### config.mk
export PLATFORM = ihp-sg13g2
export DESIGN_NAME = abro_stim_sequencer
export DESIGN_NICKNAME = d
export VERILOG_FILES = /design/src/rtl/abro_pkg.sv /design/src/rtl/abro_cycle_timer.sv /design/src/rtl/abro_stim_sequencer.sv
export SDC_FILE = /design/constraint.sdc
export NUM_CORES = 1
export LEC_CHECK = 0
export BUFFER_PORTS_ARGS = -buffer_cell sg13g2_buf_4
export CORE_AREA = 22 22 85 88
export CTS_CLUSTER_DIAMETER = 30
export DETAILED_ROUTE_END_ITERATION = 10
export DIE_AREA = 0 0 107 110
export PLACE_DENSITY = 0.76
export SETUP_SLACK_MARGIN = 0.3
export SKIP_LAST_GASP = 1
export SYNTH_ARGS = -nofsm -noshare
export SYNTH_HDL_FRONTEND = slang
export SYNTH_SLANG_ARGS = --single-unit
### constraint.sdc
create_clock -name clk -period 2.1 [get_ports clk]
set_input_delay 0.21 -clock clk [delete_from_list [all_inputs] [get_ports clk]]
set_output_delay 0.21 -clock clk [all_outputs]
set_load 0.02 [all_outputs]
### src/rtl/abro_pkg.sv
// abro_pkg: shared state and order encodings for the ABRO stimulus sequencer
package abro_pkg;
  localparam int STATE_W = 3;
  typedef enum logic [STATE_W-1:0] {
    ABRO_S_IDLE   = 3'd0,
    ABRO_S_FIRST  = 3'd1,
    ABRO_S_GAP    = 3'd2,
    ABRO_S_SECOND = 3'd3,
    ABRO_S_WAIT_O = 3'd4,
    ABRO_S_DONE   = 3'd5
  } abro_state_e;
  typedef enum logic [1:0] {
    ORD_AB     = 2'd0,
    ORD_BA     = 2'd1,
    ORD_SIM    = 2'd2,
    ORD_A_ONLY = 2'd3
  } abro_order_e;
endpackage

### src/rtl/abro_cycle_timer.sv
// abro_cycle_timer: loadable up/down cycle counter with a terminal-count flag
module abro_cycle_timer #(
  parameter int W = 4
) (
  input  logic         clk,
  input  logic         reset,
  input  logic         load,
  input  logic         en,
  input  logic         up,
  input  logic [W-1:0] load_val,
  input  logic [W-1:0] term,
  output logic         tc
);
  logic [W-1:0] count_q, count_d;
  always_comb count_d = load ? load_val : en ? (up ? count_q + W'(1) : count_q - W'(1)) : count_q;
  always_ff @(posedge clk) count_q <= reset ? '0 : count_d;
  assign tc = count_q == term;
endmodule

### src/rtl/abro_stim_sequencer.sv
// abro_stim_sequencer: emits ordered A/B event pulses into ABRO and grades the O response
module abro_stim_sequencer
  import abro_pkg::*;
#(
  parameter int GAP_W   = 4,
  parameter int TIMEOUT = 15
) (
  input  logic               clk,
  input  logic               reset,
  input  logic               start,
  input  logic [1:0]         order,
  input  logic [GAP_W-1:0]   gap,
  output logic               ready,
  output logic               A,
  output logic               B,
  input  logic               O,
  output logic               done,
  output logic               pass,
  output logic [STATE_W-1:0] state
);
  localparam int TW = $clog2(TIMEOUT + 1);
  abro_state_e state_q, state_d;
  abro_order_e order_q, order_d;
  logic [GAP_W-1:0] gap_q, gap_d;
  logic early_q, early_d, pass_q, pass_d;
  logic gap_tc, wait_tc;
  abro_cycle_timer #(.W(GAP_W)) u_gap_timer (
    .clk(clk), .reset(reset), .load(state_q == ABRO_S_FIRST), .en(state_q == ABRO_S_GAP),
    .up(1'b0), .load_val(gap_q), .term(GAP_W'(1)), .tc(gap_tc)
  );
  abro_cycle_timer #(.W(TW)) u_wait_timer (
    .clk(clk), .reset(reset), .load(state_q != ABRO_S_WAIT_O), .en(1'b1),
    .up(1'b1), .load_val('0), .term(TW'(TIMEOUT - 1)), .tc(wait_tc)
  );
  always_comb begin
    state_d = state_q;
    order_d = order_q;
    gap_d   = gap_q;
    pass_d  = pass_q;
    early_d = early_q | (O & (state_q inside {ABRO_S_FIRST, ABRO_S_GAP, ABRO_S_SECOND}));
    case (state_q)
      ABRO_S_IDLE: if (start) begin
        order_d = abro_order_e'(order);
        gap_d   = gap;
        early_d = 1'b0;
        pass_d  = 1'b0;
        state_d = ABRO_S_FIRST;
      end
      ABRO_S_FIRST:  state_d = (order_q inside {ORD_SIM, ORD_A_ONLY}) ? ABRO_S_WAIT_O :
                               (gap_q != '0) ? ABRO_S_GAP : ABRO_S_SECOND;
      ABRO_S_GAP:    state_d = gap_tc ? ABRO_S_SECOND : ABRO_S_GAP;
      ABRO_S_SECOND: state_d = ABRO_S_WAIT_O;
      ABRO_S_WAIT_O: if (O || wait_tc) begin
        state_d = ABRO_S_DONE;
        pass_d  = (order_q == ORD_A_ONLY) ? !(early_q || O) : (O && !early_q);
      end
      default:       state_d = ABRO_S_IDLE;
    endcase
  end
  always_ff @(posedge clk) begin
    if (reset) begin
      state_q <= ABRO_S_IDLE;
      order_q <= ORD_AB;
      gap_q   <= '0;
      early_q <= 1'b0;
      pass_q  <= 1'b0;
    end else begin
      state_q <= state_d;
      order_q <= order_d;
      gap_q   <= gap_d;
      early_q <= early_d;
      pass_q  <= pass_d;
    end
  end
  assign ready = state_q == ABRO_S_IDLE;
  assign A     = (state_q == ABRO_S_FIRST && order_q != ORD_BA) || (state_q == ABRO_S_SECOND && order_q == ORD_BA);
  assign B     = (state_q == ABRO_S_FIRST && order_q inside {ORD_BA, ORD_SIM}) || (state_q == ABRO_S_SECOND && order_q == ORD_AB);
  assign done  = state_q == ABRO_S_DONE;
  assign pass  = pass_q;
  assign state = state_q;
endmodule

==> results of run 1 <==
## worst max-delay path: stages (launching register included)
cell      delay (ns)
dfrbpq_1        0.23
buf_1           0.15
buf_1           0.19
nand2b_2        0.13
nor2_1          0.11
buf_4           0.12
## registers in the layout, indices dropped and copies added, names as in the netlist
signal / count
pass: 1
gap_q: 4
state: 3
u_gap_timer.count_q: 4
u_wait_timer.count_q: 4
order_q: 2
early_q: 1
## report_power, final
| group | total (mW) | switching, mW | internal (mW) |
|---|---|---|---|
| clock | 0.127 | 0.0780 | 0.0487 |
| sequential | 0.567 | 0.0235 | 0.543 |
| combinational | 0.206 | 0.116 | 0.0900 |
## kinds of logic (layout without fill, tap and decap cells)
| kind of cell | after synthesis | after routing | synth area share |
|---|---|---|---|
| buf+inv | 13 | 37 | 0.07679 |
| mux | 1 | 1 | 0.009141 |
| simple gates | 65 | 65 | 0.2843 |
| other cells | 1 | 19 | 0.003656 |
| flops | 19 | 19 | 0.4689 |
| compound gates | 27 | 27 | 0.1279 |
| xor+xnor | 4 | 4 | 0.02925 |
## cell usage after synthesis, drive strengths merged
library cell / number
or2: 5
a221oi: 1
and2: 3
a21oi: 18
buf: 6
inv: 7
nand3: 1
dfrbpq: 19
nor2: 12
nor3: 12
nor2b: 3
and4: 1
xnor2: 2
o21ai: 6
nor4: 3
mux2: 1
tiehi: 1
xor2: 2
a22oi: 2
nand2b: 7
nand3b: 1
nand2: 17
## cell type report
type                            instances  area [um2]  share of cell area
Sequential cell                        19       930.8              0.3961
Clock inverter                          1       5.443            0.002317
Tie cell                               19       137.9             0.05869
Timing Repair Buffer                   24       297.6              0.1266
Clock buffer                            5       45.36             0.01931
Multi-Input combinational cell         97       894.5              0.3807
Inverter                                7       38.10             0.01622
## final timing paths
check	from	to	cells after the start
setup / recovery	state[0]$_SDFFE_PP0P_	A	5
setup reg to reg	state[0]$_SDFFE_PP0P_	state[0]$_SDFFE_PP0P_	6
hold reg to reg	u_wait_timer.count_q[0]$_SDFF_PP0_	u_wait_timer.count_q[0]$_SDFF_PP0_	1
hold / removal	order[1]	order_q[1]$_SDFFE_PP0P_	3
## metal layers
| metal | wire length [um] | global-route usage |
|---|---|---|
| Metal2 | 2004 | 0.1303 |
| Metal3 | 1492 | 0.06720 |
| Metal4 | 115 | 0 |
| Metal5 | 0 | 0 |
## per-stage QoR
stage,hold slack [ns],setup WS [ns],area [um2],utilization,power [mW]
floorplan,0.2627,1.147,2116,-,0.7217
global placement,0.2878,1.036,2299,0.5689,0.7714
detailed placement,0.2974,0.9722,2299,0.5689,0.7792
CTS,0.1670,0.7471,2350,0.5815,0.9051
global route,0.1601,0.6425,2350,0.5815,0.9457
finish,0.1749,0.7626,2350,0.5815,0.8996
==> Implementation_results.wiki, run 1 <==
{| class="wikitable"
! Metric !! Value
|-
| Result of the run || finished, final reports clean
|-
| Setup tns final || 0 ns
|-
| Crit path DAT || 1.13 ns
|-
| Distinct cells, synth || 28
|-
| Share of Yosys cell area claimed by the top area cell type || 0.4689
|-
| Path type of the worst min-delay path || input port to flip-flop
|-
| Initial antenna violation count || 0
|-
| CTS tree || built
|-
| Post-CTS sizing || 0
|-
| Leakage power || 110.9 nW
|-
| Postcts setup bufs || 0
|-
| Max-fanout violation count || 0
|-
| DRT antenna net count || 0
|-
| Warnings from Yosys || 1
|-
| Number of filler cells placed in the layout || 250
|-
| Initial Util || 0.4912
|-
| FMAX || 747.7 MHz
|-
| Average via count per standard cell || 5.570
|-
| Starting DRT DRC Count || 58
|-
| Yosys reg bits || 19
|-
| Diode insertion count for antenna repair || 0
|-
| Area of the die || 11770 um2
|-
| H-tree depth || 2
|-
| Die outline height || 110 um
|-
| Root buffer cell || buf_2
|-
| Power per cell area || 382.9 nW/um2
|-
| Register-to-register setup slack || 0.92 ns
|-
| Number of nets at the end of the flow || 183
|-
| CP endpoint kind || output pin
|-
| Placer's final routability congestion estimate || 0.5021
|-
| Clock-pin transition on the worst setup and hold timing paths || 0.05 ns
|-
| Average detailed-routed wire length per instance || 20.99 um
|-
| Maximum clock insertion buffer count || 2
|-
| Global-route wire length before repair || 5.947 mm
|-
| Final Instance Count excl. Fillers || 172
|-
| Slew @ Worst Pin || 0.1631 ns
|-
| Largest net degree at the start of global routing || 9
|-
| Final setup viols || 0
|-
| Overall track demand over capacity in global routing || 0.04762
|-
| Final worst path period need || 1.337 ns
|-
| Via count || 958
|-
| Sum of routed wire length over all layers || 3.611 mm
|-
| Syn Inst Count || 130
|-
| Number of global-route vias before repair || 993
|-
| Dpl hpwl || 2.854 mm
|-
| TritonRoute pass-1 iters || 4
|-
| Unrepaired setup endpoints after global routing || false
|-
| Number of input and output port buffers inserted || 17
|-
| Synthesized area per cell || 15.27 um2
|-
| Post-synthesis sequential area ratio || 0.4689
|-
| Boundary Pins || 18
|-
| Post-Synthesis Cell Area || 1985 um2
|-
| Worst supply voltage drop on vdd || 1.685 mV
|-
| Die outline width || 107 um
|-
| Well-tap cell count || 0
|-
| WS Path Type || flip-flop to output pin
|-
| TritonCTS buffer count || 5
|-
| Required time of the critical path || 1.89 ns
|-
| Clk Latency, worst-skew pair || 0.20 ns
|-
| Max-slew violation total from the final report || 0
|-
| Largest cells by area after synthesis || dfrbpq_1 47%, a21oi_1 8.2%, nand2_1 6.2%
|-
| Remaining Overflow, GRT || 0
|-
| Max Fanout on Critical Path || 8
|-
| Row cnt || 17
|-
| Sort of element at the start of the critical path || flip-flop
|-
| Total of hold buffers inserted after clock tree synthesis || 0
|-
| Relative slew slack || 0.9349
|-
| Placed cells || 166
|-
| Total core area || 4041 um2
|-
| Final routed DRC violation total || 0
|-
| Worst Clk Skew || 0.0007489 ns
|-
| Number of clock sinks seen by CTS || 19
|-
| Area overhead of the layout relative to synthesis || 18.37%
|-
| MaxCap Viol Count || 0
|-
| Final hold vios || 0
|-
| Most area-hungry cell type in the Yosys netlist || dfrbpq_1
|-
| Fraction of final layout cells with drive strength greater than 1 || 0.1395
|-
| Most used cells in the layout excluding fill and tap cells || 19 x dfrbpq_1, 19 x tiehi, 18 x a21oi_1
|-
| Fraction of the cycle the final worst path needs || 0.6369
|}
Note: power is estimated with default switching activity, not from simulation.
==> run 2, diff against run 1 <==
==> constraint.sdc (replaced) <==
create_clock -name clk -period 1.4 [get_ports clk]
set_input_delay 0.14 -clock clk [delete_from_list [all_inputs] [get_ports clk]]
set_output_delay 0.14 -clock clk [all_outputs]
set_load 0.02 [all_outputs]
==> run 2 against run 1 <==
Combinational power is 49% higher. Design area up 0.54%. Power up 50%. Clock power rose by 46%. Worst setup slack lost 0.39 ns. Count of clock-buffer cells in the layout did not move. Wire length is 3.2% lower. Via count up 0.63%. Flip-flop and latch count did not move. Critical path type unchanged. Largest cell class unchanged.
==> Implementation_results.wiki, run 2 (synthesis results as in run 1) <==
{| class="wikitable"
! Metric !! Value
|-
| Number of nets at the end of the flow || 183 (unchanged)
|-
| WS Path Type || flip-flop to output pin
|-
| Min-Delay Path Depth || 2 (-1)
|-
| Most common cell after layout, fill and taps aside || tiehi
|-
| Placed cells || 166 (unchanged)
|-
| Power per cell area || 571.8 nW/um2 (+49%)
|-
| Via count || 964 (+0.63%)
|-
| WHS || 0.07306 ns (-0.1018 ns)
|-
| Cell with the largest stage delay on the worst path || dfrbpq_2
|-
| Final hold vios || 0 (unchanged)
|-
| Initial antenna violation count || 0 (unchanged)
|-
| Diode insertion count for antenna repair || 0 (unchanged)
|-
| Number of input and output port buffers inserted || 17 (unchanged)
|-
| Post-route worst setup slack || 0.3744 ns (-0.3882 ns)
|-
| FMAX || 975.0 MHz
|-
| Max Fanout on Critical Path || 8 (unchanged)
|-
| Overall track demand over capacity in global routing || 0.04708 (-0.0005391)
|-
| Largest registers || gap_q x4, u_gap_timer.count_q x4, u_wait_timer.count_q x4
|-
| Total core area || 4041 um2 (unchanged)
|-
| Die outline height || 110 um (unchanged)
|-
| Average detailed-routed wire length per instance || 20.32 um (-3.2%)
|-
| Well-tap cell count || 0 (unchanged)
|-
| Maximum clock insertion buffer count || 2 (unchanged)
|-
| Starting DRT DRC Count || 51 (-12%)
|-
| Worst Clk Skew || 0.005144 ns (+0.004395 ns)
|-
| Max-fanout violation count || 0 (unchanged)
|-
| Relative slew slack || 0.9304 (-0.004552)
|-
| Result of the run || finished, final reports clean
|-
| Endpoint with the worst hold slack || u_gap_timer.count_q[2]$_SDFFE_PP0P_
|-
| H-tree depth || 2 (unchanged)
|-
| DRT antenna net count || 0 (unchanged)
|-
| Total of hold buffers inserted after clock tree synthesis || 0 (unchanged)
|-
| CTS tree || built
|-
| TritonCTS buffer count || 5 (unchanged)
|-
| MaxCap Viol Count || 0 (unchanged)
|-
| Die outline width || 107 um (unchanged)
|-
| Leakage power || 113.3 nW (+2.2%)
|-
| Worst setup slack before clock tree synthesis || 0.3877 ns (-0.5845 ns)
|-
| Boundary Pins || 18 (unchanged)
|-
| Path type of the worst min-delay path || input port to flip-flop
|-
| Final total power || 1.351 mW (+50%)
|-
| CP endpoint kind || output pin
|-
| Unrepaired setup endpoints after global routing || true
|-
| Metal3 WL || 1.495 mm (+0.20%)
|-
| Number of clock sinks seen by CTS || 19 (unchanged)
|-
| Clock-pin transition on the worst setup and hold timing paths || 0.06 ns (about the same)
|-
| Final core utilization || 0.5846 (+0.003143)
|-
| Final setup viols || 0 (unchanged)
|-
| Final Cell Area || 2362 um2 (+0.54%)
|-
| Series of cell instances along the critical path || buf_2 -> nor2b_2 -> and2_1 -> buf_4
|-
| Worst flop-to-flop path startpoint || state[1]$_SDFFE_PP0P_
|-
| Sum of routed wire length over all layers || 3.495 mm (-3.2%)
|-
| Setup tns final || 0 ns (unchanged)
|-
| Register-to-register setup slack || 0.39 ns (-0.53 ns)
|-
| Number of global-route vias before repair || 1060 (+6.7%)
|-
| Fraction of the cycle the final worst path needs || 0.7326
|-
| Final Instance Count excl. Fillers || 172 (unchanged)
|-
| Remaining Overflow, GRT || 0 (unchanged)
|-
| Max-slew violation total from the final report || 0 (unchanged)
|-
| Largest net degree at the start of global routing || 9 (unchanged)
|-
| TritonRoute pass-1 iters || 4 (unchanged)
|-
| Area of the die || 11770 um2 (unchanged)
|-
| Final routed DRC violation total || 0 (unchanged)
|-
| Dpl hpwl || 2.851 mm (about the same)
|-
| Placer's final routability congestion estimate || 0.4997 (-0.48%)
|-
| CP max stage delay || 0.24 ns (about the same)
|-
| Register-to-Register Path Depth || 5 (-1)
|-
| Metal4 layer wire length in the routed design || 82 um (-29%)
|-
| Row cnt || 17 (unchanged)
|-
| Critical hold path startpoint || reset
|-
| Crit path DAT || 0.89 ns (-0.24 ns)
|-
| Final worst path period need || 1.026 ns
|-
| Required time of the critical path || 1.26 ns (-0.63 ns)
|-
| Worst supply voltage drop on vdd || 4.610 mV (+170%)
|-
| Sort of element at the start of the critical path || flip-flop
|-
| Postcts setup bufs || 0 (unchanged)
|-
| Area overhead of the layout relative to synthesis || 19.01%
|-
| Slew @ Worst Pin || 0.1745 ns (+0.01141 ns)
|-
| Clk Latency, worst-skew pair || 0.19 ns (about the same)
|-
| Most used cells in the layout excluding fill and tap cells || 19 x tiehi, 18 x a21oi_1, 17 x nand2_1, 17 x buf_4, 16 x dfrbpq_1
|-
| Average via count per standard cell || 5.605 (+0.63%)
|-
| Global-route wire length before repair || 6.026 mm (+1.3%)
|-
| Placed instance area || 2299 um2 (unchanged)
|-
| Fraction of final layout cells with drive strength greater than 1 || 0.1744 (+0.03488)
|-
| Metal2 routed wirelength after detailed routing || 1.917 mm (-4.3%)
|-
| Initial Util || 0.4912 (unchanged)
|-
| Endpoint of the worst-slack reg-to-reg timing path || state[0]$_SDFFE_PP0P_
|-
| Root buffer cell || buf_2
|}
[run 2: cell count changes in the layout (fill, tap and decap cells not counted)]
cell / previous run / this run
buf_1: 7 / 5
buf_2: 5 / 7
dfrbpq_1: 19 / 16
dfrbpq_2: 0 / 3
nor2b_1: 3 / 2
nor2b_2: 0 / 1
[run 2: repair_timing]
action	in CTS	in global routing
pin swaps	0	0
setup endpoints to repair	1	10
gates resized for setup	1	5
[run 2: how the worst max path moves through the flow]
stage	from	cells past startpoint	end
floorplan	state[1]$_SDFFE_PP0P_	6	gap_q[1]$_SDFFE_PP0P_
detailed placement	state[1]$_SDFFE_PP0P_	5	state[0]$_SDFFE_PP0P_
global placement	state[1]$_SDFFE_PP0P_	5	state[0]$_SDFFE_PP0P_
finish	state[2]$_SDFFE_PP0P_	4	done
global route	order_q[1]$_SDFFE_PP0P_	5	B
CTS	state[2]$_SDFFE_PP0P_	4	done
[run 2: area by class of cell]
cell class                      count  area, um2
Clock buffer                        5      45.36
Clock inverter                      1      5.443
Fill cell                         237       1678
Inverter                            7      38.10
Multi-Input combinational cell     97      898.1
Sequential cell                    19      936.2
Tie cell                           19      137.9
Timing Repair Buffer               24      301.2
[run 2: critical path: cells and delay by family (launching register included)]
kind | cells | cell delay [ns]
DFF | 1 | 0.24
and+or+nand+nor | 2 | 0.23
buffers and inverters | 2 | 0.22
[run 2: routing by layer]
metal	up-vias	part of all wire	GRT usage
Metal3	23	0.43	0.07229
Metal2	426	0.55	0.1213
Metal1	515	-	-
Metal4	0	0.023	0
Metal5	-	0	0
[run 2: report_power, final]
part | internal (mW) | total [mW] | switching [mW]
Sequential | 0.818 | 0.858 | 0.0407
Clock | 0.0731 | 0.186 | 0.113
Combinational | 0.137 | 0.306 | 0.169
==> run 3, diff against run 2 <==
--- a/config.mk
+++ b/config.mk
@@ -6,11 +6,11 @@
 export NUM_CORES = 1
 export LEC_CHECK = 0
 export BUFFER_PORTS_ARGS = -buffer_cell sg13g2_buf_4
-export CORE_AREA = 22 22 85 88
+export CORE_MARGIN = 22
+export CORE_UTILIZATION = 51
 export CTS_CLUSTER_DIAMETER = 30
 export DETAILED_ROUTE_END_ITERATION = 10
-export DIE_AREA = 0 0 107 110
-export PLACE_DENSITY = 0.76
+export PLACE_DENSITY = 0.79
 export SETUP_SLACK_MARGIN = 0.3
 export SKIP_LAST_GASP = 1
 export SYNTH_ARGS = -nofsm -noshare
==> constraint.sdc (replaced) <==
create_clock -name clk -period 0.83 [get_ports clk]
set_input_delay 0.083 -clock clk [delete_from_list [all_inputs] [get_ports clk]]
set_output_delay 0.083 -clock clk [all_outputs]
set_load 0.02 [all_outputs]
==> run 3 against run 2 <==
The flow now finishes with violations (setup timing). Critical path type is now flip-flop to flip-flop. Largest cell class is now multi-input combinational cells. Critical endpoint is now gap_q[1]$_SDFFE_PP0P_. Largest power group unchanged. Cell count grew 19%. Non-clock buffer count grew 31. Clock skew grew 0.0039 ns. Power grew 110%.
==> Implementation_results.wiki, run 3 (synthesis results as in run 1) <==
{| class="wikitable"
! Metric !! Value
|-
| Max-fanout violation count || 0 (unchanged)
|-
| Die outline height || 106.4 um (-3.3%)
|-
| Fraction of the cycle the final worst path needs || 1.131
|-
| Final worst path period need || 0.9387 ns
|-
| Area overhead of the layout relative to synthesis || 55.76%
|-
| Initial antenna violation count || 0 (unchanged)
|-
| Final Cell Area || 3092 um2 (+31%)
|-
| Placed instance area || 2466 um2 (+7.3%)
|-
| Worst Clk Skew || 0.009037 ns (+0.003893 ns)
|-
| Result of the run || finished with violations
|-
| Relative slew slack || 0.9119 (-0.01850)
|-
| Final hold vios || 0 (unchanged)
|-
| WS Path Type || flip-flop to flip-flop
|-
| Unrepaired setup endpoints after global routing || true
|-
| Failing checks || setup timing
|-
| Worst supply voltage drop on vdd || 6.954 mV (+51%)
|-
| FMAX || 1065 MHz
|-
| Most used cells in the layout excluding fill and tap cells || 23 x buf_1, 19 x tiehi, 14 x dfrbpq_1
|-
| Endpoint with the worst hold slack || u_gap_timer.count_q[2]$_SDFFE_PP0P_
|-
| Number of nets at the end of the flow || 214 (+17%)
|-
| Placer's final routability congestion estimate || 0.5050 (+1.1%)
|-
| Maximum clock insertion buffer count || 2 (unchanged)
|-
| DRT antenna net count || 0 (unchanged)
|-
| Max Fanout on Critical Path || 6 (-2)
|-
| Starting DRT DRC Count || 57 (+12%)
|-
| Initial Util || 0.5300 (+0.03879)
|-
| TritonRoute pass-1 iters || 4 (unchanged)
|-
| Final core utilization || 0.8256 (+0.2409)
|-
| Global-route wire length before repair || 6.962 mm (+16%)
|-
| Largest net degree at the start of global routing || 9 (unchanged)
|-
| Final routed DRC violation total || 0 (unchanged)
|-
| Slew @ Worst Pin || 0.2209 ns (+0.04639 ns)
|-
| TritonCTS buffer count || 5 (unchanged)
|-
| Required time of the critical path || 0.89 ns (-0.37 ns)
|-
| Number of clock sinks seen by CTS || 19 (unchanged)
|-
| CP endpoint kind || flip-flop
|-
| Boundary Pins || 18 (unchanged)
|-
| Largest registers || gap_q x4, u_gap_timer.count_q x4, u_wait_timer.count_q x4
|-
| Average via count per standard cell || 5.652 (+0.84%)
|-
| Number of input and output port buffers inserted || 17 (unchanged)
|-
| Final Instance Count excl. Fillers || 204 (+19%)
|-
| Register-to-Register Path Depth || 6 (+1)
|-
| Via count || 1153 (+20%)
|-
| Setup tns final || -1.784 ns (-1.784 ns)
|-
| Crit path DAT || 1.00 ns (+0.11 ns)
|-
| Min-Delay Path Depth || 2 (unchanged)
|-
| Well-tap cell count || 0 (unchanged)
|-
| Endpoint of the worst-slack reg-to-reg timing path || gap_q[1]$_SDFFE_PP0P_
|-
| Remaining Overflow, GRT || 0 (unchanged)
|-
| Leakage power || 72.46 nW (-36%)
|-
| Critical hold path startpoint || reset
|-
| Dpl hpwl || 3.028 mm (+6.2%)
|-
| Clock-pin transition on the worst setup and hold timing paths || 0.06 ns (about the same)
|-
| Placed cells || 178 (+7.2%)
|-
| Worst flop-to-flop path startpoint || state[1]$_SDFFE_PP0P_
|-
| Clk Latency, worst-skew pair || 0.19 ns (about the same)
|-
| Area of the die || 11320 um2 (-3.8%)
|-
| Path type of the worst min-delay path || input port to flip-flop
|-
| Number of global-route vias before repair || 1192 (+12%)
|-
| CTS tree || built
|-
| Average detailed-routed wire length per instance || 23.03 um (+13%)
|-
| Row cnt || 16 (-1)
|-
| Sum of routed wire length over all layers || 4.698 mm (+34%)
|-
| Die outline width || 106.4 um (-0.57%)
|-
| MaxCap Viol Count || 0 (unchanged)
|-
| Max-slew violation total from the final report || 0 (unchanged)
|-
| Overall track demand over capacity in global routing || 0.05681 (+0.009729)
|-
| Power per cell area || 895.8 nW/um2 (+57%)
|-
| Total core area || 3745 um2 (-7.3%)
|-
| Most common cell after layout, fill and taps aside || buf_1
|-
| Final setup viols || 22 (+22)
|-
| Sort of element at the start of the critical path || flip-flop
|-
| H-tree depth || 2 (unchanged)
|-
| Diode insertion count for antenna repair || 0 (unchanged)
|-
| Post-route worst setup slack || -0.1087 ns (-0.4831 ns)
|-
| Root buffer cell || buf_2
|-
| Register-to-register setup slack || -0.11 ns (-0.50 ns)
|-
| Total of hold buffers inserted after clock tree synthesis || 0 (unchanged)
|-
| Fraction of final layout cells with drive strength greater than 1 || 0.4510 (+0.2766)
|}
## run 3: how the worst max path moves through the flow
stage,startpoint,to,slack [ns],depth (start not counted)
2_1_floorplan,state[1]$_SDFFE_PP0P_,gap_q[1]$_SDFFE_PP0P_,-0.06,6
3_3_place_gp,state[2]$_SDFFE_PP0P_,u_wait_timer.count_q[1]$_SDFF_PP0_,-0.002,5
3_5_place_dp,state[2]$_SDFFE_PP0P_,u_wait_timer.count_q[1]$_SDFF_PP0_,-0.05,5
4_1_cts,order_q[1]$_SDFFE_PP0P_,A,-0.09,4
5_1_grt,state[2]$_SDFFE_PP0P_,state[2],-0.15,6
6_report,state[1]$_SDFFE_PP0P_,gap_q[1]$_SDFFE_PP0P_,-0.11,6
## run 3: routing by layer
metal | up-vias | GRT usage | wire length, um
Metal5 | - | 0 | 0
Metal2 | 537 | 0.1612 | 2665
Metal3 | 37 | 0.07670 | 1841
Metal4 | 0 | 0.001332 | 191
Metal1 | 579 | - | -
## run 3: cell type report
class | count | area, um2
timing repair buffer | 55 | 791.1
sequential | 19 | 939.9
clock buffer | 6 | 52.62
fill | 131 | 653.2
tie | 19 | 137.9
multi-input combinational | 97 | 1127
clock inverter | 1 | 5.443
inverter | 7 | 38.10
## run 3: stage by stage
stage	setup slack [ns]	hold slack, ns	total power [mW]
6_report	-0.1087	0.04309	2.770
5_1_grt	-0.1542	0.02081	2.877
4_1_cts	-0.09287	0.02133	2.586
3_5_place_dp	-0.05406	0.2230	2.067
3_3_place_gp	-0.001638	0.2225	2.036
2_1_floorplan	-0.06386	0.1357	1.863
## run 3: what timing repair did
item | 4_1_cts | 5_1_grt
endpoints found under the hold margin | 0 | 0
setup endpoints to repair | 27 | 27
resized for setup | 28 | 37
setup buffers | 16 | 3
pin swaps | 13 | 16
## run 3: report_power, final
group	switching [mW]	internal (mW)	total, mW
logic	0.456	0.520	0.976
registers	0.0763	1.38	1.46
clock network	0.200	0.137	0.337
total	0.733	2.04	2.77
## run 3: worst max-delay path, stage by stage, from the launching register on
cell	delay (ns)
dfrbpq_2	0.22
buf_8	0.09
nor3_2	0.14
buf_1	0.11
nand2_2	0.13
nand2_2	0.07
a21oi_2	0.06
